--- src/rtl/sequential_unsigned_divider_if.sv ---
// Handshake bundle for the iterative unsigned divider.
// The master issues requests and the slave returns registered results.
interface sequential_unsigned_divider_if #(
  parameter int WIDTH = 8
) ();
  logic                 start;
  logic [2*WIDTH-1:0]   dividend;
  logic [WIDTH-1:0]     divisor;
  logic                 busy;
  logic                 done;
  logic [WIDTH-1:0]     quotient;
  logic [WIDTH-1:0]     remainder;
  logic                 div_by_zero;
  logic                 overflow;

  modport master (
    output start,
    output dividend,
    output divisor,
    input  busy,
    input  done,
    input  quotient,
    input  remainder,
    input  div_by_zero,
    input  overflow
  );

  modport slave (
    input  start,
    input  dividend,
    input  divisor,
    output busy,
    output done,
    output quotient,
    output remainder,
    output div_by_zero,
    output overflow
  );
endinterface

--- src/rtl/sequential_unsigned_divider.sv ---
// Restoring divider: 2W-bit dividend by W-bit divisor.
// Produces one quotient bit per clock behind start/busy/done.
module sequential_unsigned_divider #(
  parameter int WIDTH = 8
) (
  input  logic clk,
  input  logic rst_n,
  sequential_unsigned_divider_if.slave bus
);

  localparam int CW = (WIDTH > 1) ? $clog2(WIDTH) : 1;
  localparam logic [CW-1:0] LAST = CW'(WIDTH - 1);

  typedef enum logic {
    IDLE,
    RUN
  } state_t;

  state_t state;
  state_t state_n;

  logic [WIDTH-1:0] r;
  logic [WIDTH-1:0] r_n;
  logic [WIDTH-1:0] q;
  logic [WIDTH-1:0] q_n;
  logic [WIDTH-1:0] dsr;
  logic [WIDTH-1:0] dsr_n;
  logic [CW-1:0]    cnt;
  logic [CW-1:0]    cnt_n;
  logic [WIDTH-1:0] quo;
  logic [WIDTH-1:0] quo_n;
  logic [WIDTH-1:0] rem;
  logic [WIDTH-1:0] rem_n;
  logic             dbz;
  logic             dbz_n;
  logic             ovf;
  logic             ovf_n;
  logic             done;
  logic             done_n;

  logic [WIDTH-1:0] hi;
  logic [WIDTH-1:0] lo;
  logic [WIDTH:0]   t;
  logic [WIDTH:0]   diff;
  logic             ge;
  logic [WIDTH-1:0] r_step;
  logic [WIDTH-1:0] q_step;

  assign hi = bus.dividend[2*WIDTH-1:WIDTH];
  assign lo = bus.dividend[WIDTH-1:0];

  // R < divisor is invariant, so the trial remainder needs one extra bit only.
  assign t      = {r, q[WIDTH-1]};
  assign diff   = t - {1'b0, dsr};
  assign ge     = (t >= {1'b0, dsr});
  assign r_step = ge ? diff[WIDTH-1:0] : t[WIDTH-1:0];
  assign q_step = {q[WIDTH-2:0], ge};

  always_comb begin
    state_n = state;
    r_n     = r;
    q_n     = q;
    dsr_n   = dsr;
    cnt_n   = cnt;
    quo_n   = quo;
    rem_n   = rem;
    dbz_n   = dbz;
    ovf_n   = ovf;
    done_n  = 1'b0;
    unique case (state)
      IDLE: begin
        if (bus.start) begin
          dbz_n = 1'b0;
          ovf_n = 1'b0;
          dsr_n = bus.divisor;
          r_n   = hi;
          q_n   = lo;
          cnt_n = '0;
          if (bus.divisor == '0) begin
            dbz_n  = 1'b1;
            quo_n  = '1;
            rem_n  = lo;
            done_n = 1'b1;
          end else if (hi >= bus.divisor) begin
            ovf_n  = 1'b1;
            quo_n  = '1;
            rem_n  = lo;
            done_n = 1'b1;
          end else begin
            state_n = RUN;
          end
        end
      end
      RUN: begin
        r_n   = r_step;
        q_n   = q_step;
        cnt_n = cnt + CW'(1);
        if (cnt == LAST) begin
          quo_n   = q_step;
          rem_n   = r_step;
          done_n  = 1'b1;
          state_n = IDLE;
        end
      end
      default: state_n = IDLE;
    endcase
  end

  always_ff @(posedge clk or negedge rst_n) begin
    if (!rst_n) begin
      state <= IDLE;
      r     <= '0;
      q     <= '0;
      dsr   <= '0;
      cnt   <= '0;
      quo   <= '0;
      rem   <= '0;
      dbz   <= 1'b0;
      ovf   <= 1'b0;
      done  <= 1'b0;
    end else begin
      state <= state_n;
      r     <= r_n;
      q     <= q_n;
      dsr   <= dsr_n;
      cnt   <= cnt_n;
      quo   <= quo_n;
      rem   <= rem_n;
      dbz   <= dbz_n;
      ovf   <= ovf_n;
      done  <= done_n;
    end
  end

  assign bus.busy        = (state == RUN);
  assign bus.done        = done;
  assign bus.quotient    = quo;
  assign bus.remainder   = rem;
  assign bus.div_by_zero = dbz;
  assign bus.overflow    = ovf;

endmodule

--- src/flat_wrapper.sv ---
// flat-port wrapper written by rule: the top's interface ports become plain ports
module sequential_unsigned_divider_flat 
#(
  parameter int WIDTH = 8
)
  (clk, rst_n, bus_start, bus_dividend, bus_divisor, bus_busy, bus_done, bus_quotient, bus_remainder, bus_div_by_zero, bus_overflow);
  sequential_unsigned_divider_if #(.WIDTH(WIDTH)) bus_i ();
  input  logic clk;
  input  logic rst_n;
  input wire logic [$bits(bus_i.start)-1:0] bus_start;
  input wire logic [$bits(bus_i.dividend)-1:0] bus_dividend;
  input wire logic [$bits(bus_i.divisor)-1:0] bus_divisor;
  output wire logic [$bits(bus_i.busy)-1:0] bus_busy;
  output wire logic [$bits(bus_i.done)-1:0] bus_done;
  output wire logic [$bits(bus_i.quotient)-1:0] bus_quotient;
  output wire logic [$bits(bus_i.remainder)-1:0] bus_remainder;
  output wire logic [$bits(bus_i.div_by_zero)-1:0] bus_div_by_zero;
  output wire logic [$bits(bus_i.overflow)-1:0] bus_overflow;
  assign bus_i.start = bus_start;
  assign bus_i.dividend = bus_dividend;
  assign bus_i.divisor = bus_divisor;
  assign bus_busy = bus_i.busy;
  assign bus_done = bus_i.done;
  assign bus_quotient = bus_i.quotient;
  assign bus_remainder = bus_i.remainder;
  assign bus_div_by_zero = bus_i.div_by_zero;
  assign bus_overflow = bus_i.overflow;
  sequential_unsigned_divider #(.WIDTH(WIDTH)) u_core (.clk(clk), .rst_n(rst_n), .bus(bus_i));
endmodule
--- config.mk ---
export PLATFORM = asap7
export DESIGN_NAME = sequential_unsigned_divider_flat
export DESIGN_NICKNAME = d
export VERILOG_FILES = /design/src/rtl/sequential_unsigned_divider_if.sv /design/src/rtl/sequential_unsigned_divider.sv /design/src/flat_wrapper.sv
export SDC_FILE = /design/constraint.sdc
export NUM_CORES = 1
export LEC_CHECK = 0
export CAP_MARGIN = 15
export CELL_PAD_IN_SITES_DETAIL_PLACEMENT = 2
export CELL_PAD_IN_SITES_GLOBAL_PLACEMENT = 2
export CORE_MARGIN = 1.2
export CORE_UTILIZATION = 35
export CORNER = TC
export CTS_BUF_LIST = BUFx8_ASAP7_75t_R
export CTS_CLUSTER_SIZE = 40
export DETAILED_ROUTE_END_ITERATION = 10
export DONT_BUFFER_PORTS = 1
export GPL_ROUTABILITY_DRIVEN = 0
export PLACE_DENSITY_LB_ADDON = 0.1
export SETUP_SLACK_MARGIN = 2.0
export SLEW_MARGIN = 0
export SYNTH_ARGS = -nofsm -noshare
export SYNTH_HDL_FRONTEND = slang
export SYNTH_SLANG_ARGS = --single-unit
--- constraint.sdc ---
# times in ps, capacitances in fF
create_clock -name clk -period 320 [get_ports clk]
set_input_delay 64 -clock clk [delete_from_list [all_inputs] [get_ports clk]]
set_output_delay 64 -clock clk [all_outputs]
set_load 1 [all_outputs]
==> results.md, run 1 <==
- Critical path's slowest cell: DFFASRHQNx1
- CTS clk-pin slew, worst paths: 19 ps
- Mapped Area: 42.5 um2
- Area delta synth->final: 20.5%
- Top_reg_cell synth: DFFASRHQNx1
- Sink Count: 47
- Clock latency on the worst-skew pair: 50 ps
- Max cap viols: 0
- Initial core utilization: 35.9%
- RSZ-0062 raised after global routing: true
- Nets@finish: 418
- Share of cells above drive strength 1: 30.2%
- Placed Cells: 456
- CP cell instances: XNOR2x1 -> AND3x4 -> AND4x1 -> AO221x1 -> AO21x2 -> AND2x4 -> XNOR2x1 -> OA211x2
- Clock skew: 2.49 ps
- Antenna-violating nets left: 0
- Pwr per Cell Area: 25,400 mW/mm2
- Max-slew headroom at the worst pin: 32.6%
- Status: finished with violations
- Detailed Place HPWL: 855 um
- TritonCTS clock tree: built
- Sequential-to-total area share from yosys stat: 41.9%
- CTS resizes: 0
- Most frequent cells in the layout: INVx1 (47), DFFASRHQNx1 (47), TIEHIx1 (47), BUFx3 (44), AO21x1 (26)
- Final Hold Fails: 0
- Grt ovf: 0
- Worst reg2reg path depth: 8
- Worst path required time: 353 ps
- Max Slew Vio Count: 0
- Slew @ Worst Pin: 216 ps
- DR WL/cell: 2.36 um
- Crit end category: flip-flop
- Die extent in x: 13.4 um
- Hold path depth: 1
- Rows: 40
- Die height: 13.4 um
- I/O Pins: 47
- Avg Inst Size Synth: 0.140 um2
- Fin crit period: 329 ps
- Max Clk Rate: 3.04 GHz
- GRT Util Overall: 7.58%
- Warnings from Yosys: 1
- Final Cycle Share: 103%
- Routed vias/inst: 6.82
- Core area: 118 um2
- TritonCTS Buffers: 5
- Critical Path Most Common Cell: XNOR2x1
- PortBufs: 0
- First-pass GRT wire length: 1690 um
- Startpoint Class: flip-flop
- Final setup margin: -9.17 ps
- Largest net degree at the start of global routing: 48
- Root buffer cell: BUFx8
- # setup viols final: 12
- Vias: 3,214
- Synth unique cells: 38
- Non-filler cells, final: 471
- Post-route DRC: 0
- Vias in the first global route: 2,982
- Buffers & Inverters on Critical Path: 0
- Failing checks: setup timing
- Setup slack after placement: -13.5 ps
- Routed WL: 1110 um
- H-Tree Depth: 2
- Leakage Power: 34.5 nW
- Gate count of the mapped netlist: 304
- Max Buffers Root-to-Sink: 2
- Arrival @ worst endpoint: 362 ps
- Antenna diodes: 0
- Max incr delay on CP: 70 ps
- Worst path top cell family by delay: compound AO/OA/AOI/OAI gates
- Async S/R FF share, synth: 100%
- Crit path kind: reg2reg
- Seq cells post-synth: 47
- Crit-path max FO: 9
- Die area: 180 um2
- Drt first-iter violations: 67
- Peak supply drop: 0.00780 V
- Stages on worst setup path: 8
- Initial DRT Pass Iterations: 3
- Worst hold path type: in2reg
==> through the flow <==
| stage | area, um2 | utilization, % | TNS [ps] | hold WS, ps | total power, mW |
|---|---|---|---|---|---|
| after CTS | 51.0 | 43.1 | -63.8 | 18.7 | 1.30 |
| after floorplan | 44.5 | - | -127 | 42.8 | 0.979 |
| after detailed placement | 49.2 | 41.6 | -116 | 44.7 | 1.15 |
| after global routing | 51.2 | 43.2 | -209 | 17.7 | 1.35 |
| final | 51.2 | 43.2 | -78.5 | 19.0 | 1.30 |
| after global placement | 49.2 | 41.6 | -59.9 | 44.6 | 1.15 |
==> worst register-to-register path: cells and delay by family, from the launching register on <==
kind | cells | stage delay (ps)
flops | 1 | 70
compound gates | 3 | 99
simple gates | 3 | 87
xor+xnor | 2 | 56
==> power breakdown <==
group	internal (mW)	leakage, nW	switching (mW)
clock	0.0586	1.51	0.0673
combinational	0.425	24.3	0.371
sequential	0.303	8.65	0.0754
==> routing by layer <==
| layer | track usage, % | vias to the layer above | routed length (um) |
|---|---|---|---|
| M1 | - | 1152 | - |
| M2 | 18.1 | 1888 | 471 |
| M3 | 14.6 | 146 | 531 |
| M4 | 2.42 | 28 | 76 |
| M5 | 2.06 | 0 | 31 |
| M6 | 0 | 0 | 0 |
| M7 | 0 | - | 0 |
==> cells in the mapped netlist (5+ instances only) <==
cell | instances | area (um2)
AND2x2 | 12 | 1.05
XNOR2x1 | 5 | 0.875
BUFx2 | 9 | 0.656
OA21x2 | 10 | 1.02
DFFASRHQNx1 | 47 | 17.8
OR3x1 | 12 | 1.05
AO21x1 | 26 | 2.27
OA211x2 | 13 | 1.52
NAND2x1 | 20 | 1.75
AOI21x1 | 20 | 2.33
XNOR2x2 | 8 | 1.28
OAI21x1 | 6 | 0.700
AND3x1 | 18 | 1.57
AOI22x1 | 6 | 0.875
INVx1 | 47 | 2.06
MAJx2 | 6 | 0.787
==> cell type report <==
class | count | area, um2
multi-input combinational | 194 | 21.4
inverter | 49 | 2.17
sequential | 47 | 17.8
clock buffer | 5 | 0.875
tap | 80 | 2.33
fill | 754 | 67.2
timing repair buffer | 46 | 4.07
tie | 47 | 2.06
clock inverter | 3 | 0.481
==> cells by family after synthesis <==
family | Yosys count | synth area share, %
other cells | 1 | 0.103
buf+inv | 62 | 7.62
xor+xnor | 15 | 5.83
flops | 47 | 41.9
simple gates | 73 | 15.6
fa+ha+maj | 7 | 2.33
compound gates | 99 | 26.6
==> worst paths after layout <==
path / slack [ps] / to / start
setup / recovery: -9 / u_core.r[0] / u_core.dsr[5]
hold / removal: 19 / u_core.dsr[6] / bus_divisor[6]
setup reg to reg: -9 / u_core.r[0] / u_core.dsr[5]
hold reg to reg: 57 / u_core.bus.quotient[0] / u_core.bus.quotient[0]
max in group asynchronous: 224 / u_core.q[7] / rst_n
min in group asynchronous: 56 / u_core.r[6] / rst_n
==> registers in the layout (all words and copies together), names as in the netlist <==
register / cells
u_core.bus.quotient: 8
u_core.bus.remainder: 8
u_core.dsr: 8
u_core.q: 8
u_core.r: 8
u_core.cnt: 3
u_core.bus.busy: 1
u_core.bus.div_by_zero: 1
u_core.bus.done: 1
u_core.bus.overflow: 1
==> what timing repair did <==
action | CTS | global route
setup endpoints to repair | 14 | 16
setup buffers | 4 | 3
pin swaps | 2 | 7
endpoints found under the hold margin | 47 | 0
hold buffers | 1 | 0
(Power assumes the default switching activity.)
==> inputs of run 2 (changes only) <==
--- a/config.mk
+++ b/config.mk
@@ -11,8 +11,8 @@
 export CORE_MARGIN = 1.2
 export CORE_UTILIZATION = 35
 export CORNER = TC
-export CTS_BUF_LIST = BUFx8_ASAP7_75t_R
-export CTS_CLUSTER_SIZE = 40
+export CTS_BUF_LIST = BUFx4_ASAP7_75t_R
+export CTS_CLUSTER_SIZE = 10
 export DETAILED_ROUTE_END_ITERATION = 10
 export DONT_BUFFER_PORTS = 1
 export GPL_ROUTABILITY_DRIVEN = 0
==> constraint.sdc (replaced) <==
# times in ps, capacitances in fF
create_clock -name clk -period 370 [get_ports clk]
set_input_delay 74 -clock clk [delete_from_list [all_inputs] [get_ports clk]]
set_output_delay 74 -clock clk [all_outputs]
set_load 1 [all_outputs]
==> run 2 against run 1 <==
The run now ends clean. Non-clock buffer count down 31. Global-route usage decreased by 0.27 points. Wire length shrank 5.1%. Die area did not move. Sequential share of layout area increased by 2.4 points. Cell area shrank 6.5%. Sequential power is 13% lower. Critical path depth did not move. Flip-flop and latch count is the same. Total power fell by 22%. Largest power group unchanged.
==> results.md, run 2 (synthesis results as in run 1) <==
- TritonCTS clock tree: built
- Detailed Place HPWL: 826 um
- Hold path depth: 1
- Die area: 180 um2
- Crit-path max FO: 8
- CP cell instances: XNOR2x1 -> AND3x4 -> AND4x1 -> AO221x1 -> AOI21x1 -> OR3x1 -> AND3x1 -> OA31x2
- Status: finished clean
- Hold WS: 15.3 ps
- Reg area: 17.8 um2
- Multi-input gate area: 21.4 um2
- Clock latency on the worst-skew pair: 60 ps
- Core area: 118 um2
- Hold Path Sink: u_core.dsr[5]
- M3 routed WL: 501 um
- Arrival @ worst endpoint: 394 ps
- Routed WL: 1050 um
- Setup slack after placement: 21.7 ps
- Area delta synth->final: 12.7%
- DR WL/cell: 2.40 um
- Final Hold Fails: 0
- Final setup margin: 20.5 ps
- H-Tree Depth: 2
- Max Buffers Root-to-Sink: 2
- # setup viols final: 0
- Worst r2r dst: u_core.bus.remainder[3]
- I/O Pins: 47
- Vias in the first global route: 2,819
- CTS clk-pin slew, worst paths: 28 ps
- RR Startpoint: u_core.dsr[5]
- Clock skew: 4.57 ps
- RSZ-0062 raised after global routing: false
- Setup TNS: 0 ps
- Worst reg2reg path depth: 8
- Drt first-iter violations: 97
- Fin crit period: 349 ps
- Hold Path Origin: bus_divisor[5]
- Total Power: 1.01 mW
- Rows: 40
- Max cap viols: 0
- Peak supply drop: 0.00609 V
- Max incr delay on CP: 85 ps
- Crit end category: flip-flop
- Die extent in x: 13.4 um
- Critical path's slowest cell: DFFASRHQNx1
- Worst path required time: 414 ps
- Max Slew Vio Count: 0
- Routed vias/inst: 6.76
- PortBufs: 0
- First-pass GRT wire length: 1630 um
- Pwr per Cell Area: 21,100 mW/mm2
- Internal reg-to-reg setup slack: 21 ps
- Share of cells above drive strength 1: 24.2%
- Die height: 13.4 um
- Crit path kind: reg2reg
- Nets@finish: 387
- GRT Util Overall: 7.31%
- Leakage Power: 30.2 nW
- Fill cell count: 739
- Grt ovf: 0
- Most frequent cells in the layout: INVx1 (47), DFFASRHQNx1 (47), TIEHIx1 (47), AO21x1 (26)
- Max-slew headroom at the worst pin: 28.0%
- Final Cycle Share: 94.5%
- Max Clk Rate: 2.86 GHz
- Largest net degree at the start of global routing: 48
- Initial core utilization: 35.9%
- Startpoint Class: flip-flop
- TritonCTS Buffers: 5
- Initial DRT Pass Iterations: 3
- CTS resizes: 0
- Post-route DRC: 0
- Sink Count: 47
- Vias: 2,976
- Root buffer cell: BUFx4
- M4 Routed Length: 92 um
- Worst hold path type: in2reg
- Antenna diodes: 0
- Slew @ Worst Pin: 230 ps
- Antenna-violating nets left: 0
- M2 Routed Length: 433 um
-- run 2: worst max-delay path, delay by kind of cell (launching register included) --
kind / cells / cell delay [ps]
AND/OR/NAND/NOR: 4 / 106
AO/OA/AOI/OAI: 3 / 104
flip-flops: 1 / 85
XOR/XNOR: 1 / 38
-- run 2: final cells by class --
type / instances / area share, %
timing repair buffer: 15 / 2.71
sequential: 47 / 37.2
tap: 80 / 4.87
tie: 47 / 4.29
clock inverter: 2 / 0.426
clock buffer: 6 / 1.28
multi-input combinational: 194 / 44.7
inverter: 49 / 4.54
-- run 2: how the worst max path moves through the flow --
stage / slack, ps / cells after the start / endpoint / startpoint
detailed placement: 22 / 8 / u_core.bus.remainder[1] / u_core.dsr[5]
floorplan: 30 / 9 / u_core.bus.remainder[1] / u_core.r[6]
CTS: 20 / 8 / u_core.bus.remainder[3] / u_core.dsr[5]
finish: 21 / 8 / u_core.bus.remainder[3] / u_core.dsr[5]
global placement: 27 / 8 / u_core.bus.remainder[1] / u_core.dsr[5]
global route: 10 / 8 / u_core.bus.remainder[3] / u_core.r[4]
-- run 2: layer usage --
layer	share of wire (%)	track usage, %	vias up
M1	-	-	1090
M2	41	17.4	1709
M3	48	13.9	150
M4	8.7	2.79	27
M5	2.6	1.88	0
M6	0	0	0
M7	0	0	-
-- run 2: report_power, final --
group	internal, mW	switching (mW)	leakage, nW	total [mW]
combinational	0.301	0.291	20.6	0.592
sequential	0.261	0.0689	8.65	0.330
clock	0.0329	0.0541	0.972	0.0870
total	0.595	0.414	30.2	1.01
-- run 2: repair_timing --
item,in CTS,in global routing
setup buffers,0,0
hold buffers,1,0
hold endpoints to repair,47,0
-- run 2: stage by stage --
stage	instance area, um2	instances	util, %
floorplan	44.5	350	-
global placement	47.0	431	39.7
detailed placement	47.0	431	39.7
CTS	47.9	440	40.4
global route	47.9	440	40.4
finish	47.9	440	40.4
==> inputs of run 3 (changes only) <==
--- a/config.mk
+++ b/config.mk
@@ -16,7 +16,7 @@
 export DETAILED_ROUTE_END_ITERATION = 10
 export DONT_BUFFER_PORTS = 1
 export GPL_ROUTABILITY_DRIVEN = 0
-export PLACE_DENSITY_LB_ADDON = 0.1
+export PLACE_DENSITY = 0.69
 export SETUP_SLACK_MARGIN = 2.0
 export SLEW_MARGIN = 0
 export SYNTH_ARGS = -nofsm -noshare
==> run 3 against run 2 <==
Worst setup slack lost 5.8 ps. Sequential power barely moved. Maximum frequency down 1.6%. Total power is 0.29% higher. Die area unchanged. Critical path depth unchanged. Clock skew is 0.59 ps higher. Highest routed layer unchanged. Via count is 0.34% higher. Final cell count rose by 0.23%. Worst hold slack better by 0.25 ps. Largest power group unchanged.
==> results.md, run 3 (synthesis results as in run 1) <==
- Status: finished clean
- Grt ovf: 0
- Crit-path max FO: 8
- Post-CTS setup repair buffer count: 0
- Crit end category: flip-flop
- Area delta synth->final: 12.9%
- Fill cell count: 750
- Peak supply drop: 0.00630 V
- Largest net degree at the start of global routing: 48
- Startpoint Class: flip-flop
- Rows: 40
- Critical path's slowest cell: DFFASRHQNx1
- Crit path kind: reg2reg
- Slew @ Worst Pin: 217 ps
- Routed WL: 1040 um
- Antenna-violating nets left: 0
- # setup viols final: 0
- First-pass GRT wire length: 1580 um
- CTS resizes: 0
- Worst path required time: 413 ps
- Non-filler cells, final: 441
- Share of cells above drive strength 1: 24.4%
- Final Hold Fails: 0
- Nets@finish: 388
- Pwr per Cell Area: 21,100 mW/mm2
- TritonCTS Buffers: 5
- Max cap viols: 0
- Buffers & Inverters on Critical Path: 0
- Initial DRT Pass Iterations: 4
- M3 routed WL: 491 um
- Post-route DRC: 0
- Leakage Power: 30.4 nW
- RSZ-0062 raised after global routing: false
- Final Cycle Share: 96.0%
- Max-slew headroom at the worst pin: 32.2%
- Arrival @ worst endpoint: 398 ps
- CP cell instances: XNOR2x1 -> AND3x4 -> AND4x1 -> AO221x1 -> AOI21x1 -> OR3x1 -> AND3x1 -> OA31x2
- Initial core utilization: 35.9%
- Most frequent cells in the layout: INVx1 (47), DFFASRHQNx1 (47), TIEHIx1 (47), AO21x1 (26)
- Sink Count: 47
- Die height: 13.4 um
- Worst path top cell family by delay: simple AND/OR/NAND/NOR gates
- Max incr delay on CP: 86 ps
- H-Tree Depth: 2
- Worst hold path type: in2reg
- PortBufs: 0
- Routed vias/inst: 6.77
- Die extent in x: 13.4 um
- M4 Routed Length: 90 um
- Die area: 180 um2
- M2 Routed Length: 425 um
- Fin crit period: 355 ps
- TritonCTS clock tree: built
- Max Slew Vio Count: 0
- Max Clk Rate: 2.81 GHz
- Clock skew: 5.16 ps
- GRT Util Overall: 7.03%
- Drt first-iter violations: 68
- DR WL/cell: 2.36 um
- Vias in the first global route: 2,832
- Vias: 2,986
- Core area: 118 um2
- Max Buffers Root-to-Sink: 2
- Placed Cells: 432
- I/O Pins: 47
- CTS clk-pin slew, worst paths: 29 ps
- Root buffer cell: BUFx4
- Clock latency on the worst-skew pair: 60 ps
- Antenna diodes: 0
- Detailed Place HPWL: 816 um
- Setup TNS: 0 ps
==> run 3: changes by cell type in the layout (fill, tap and decap cells not counted) <==
cell,delta
BUFx3,+1
==> run 3: stage by stage <==
step / cell area, um2 / hold WS [ps] / utilization (%) / total power [mW] / worst slack [ps]
3_3_place_gp: 47.1 / 54.8 / 39.8 / 0.927 / 28.2
6_report: 48.0 / 15.5 / 40.5 / 1.01 / 14.7
4_1_cts: 48.0 / 14.8 / 40.5 / 1.02 / 16.3
5_1_grt: 48.0 / 13.5 / 40.5 / 1.06 / 7.40
3_5_place_dp: 47.1 / 54.7 / 39.8 / 0.933 / 20.6
2_1_floorplan: 44.5 / 52.8 / - / 0.848 / 29.8
==> run 3: metal layers <==
layer,up-vias,share of wire (%),track usage (%)
M4,25,8.7,2.46
M5,0,3.1,1.83
M6,0,0,0
M2,1737,41,16.5
M7,-,0,0
M3,133,47,13.7
M1,1091,-,-
==> run 3: report_power, final <==
| group | leakage (nW) | internal, mW | switching [mW] |
|---|---|---|---|
| registers | 8.65 | 0.261 | 0.0717 |
| clock network | 0.972 | 0.0329 | 0.0537 |
| logic | 20.8 | 0.302 | 0.291 |
==> run 3: what timing repair did <==
item / CTS / global route
setup endpoints to repair: 0 / 0
endpoints found under the hold margin: 47 / 0
hold buffers: 1 / 0
==> run 3: worst register-to-register path: cells and delay by family, from the launching register on <==
kind	cells	stage delay, ps
AO/OA/AOI/OAI	3	105
XOR/XNOR	1	39
flip-flops	1	86
AND/OR/NAND/NOR	4	110
==> run 3: layout make-up <==
class,instances,area (um2),area share [%]
Sequential cell,47,17.8,37.1
Clock inverter,2,0.204,0.426
Clock buffer,6,0.612,1.28
Inverter,49,2.17,4.53
Tap cell,80,2.33,4.86
Multi-Input combinational cell,194,21.4,44.6
Tie cell,47,2.06,4.29
Timing Repair Buffer,16,1.39,2.89
==> run 3: final timing paths <==
| kind | from | endpoint | slack, ps | cells past startpoint |
|---|---|---|---|---|
| worst min-delay path | bus_divisor[5] | u_core.dsr[5] | 16 | 1 |
| worst max register to register | u_core.dsr[5] | u_core.bus.remainder[3] | 15 | 8 |
| worst min register to register | u_core.q[2] | u_core.q[3] | 56 | 1 |
| min in group asynchronous | rst_n | u_core.dsr[7] | 54 | 1 |
| worst max-delay path | u_core.dsr[5] | u_core.bus.remainder[3] | 15 | 8 |
| max in group asynchronous | rst_n | u_core.bus.quotient[2] | 273 | 1 |
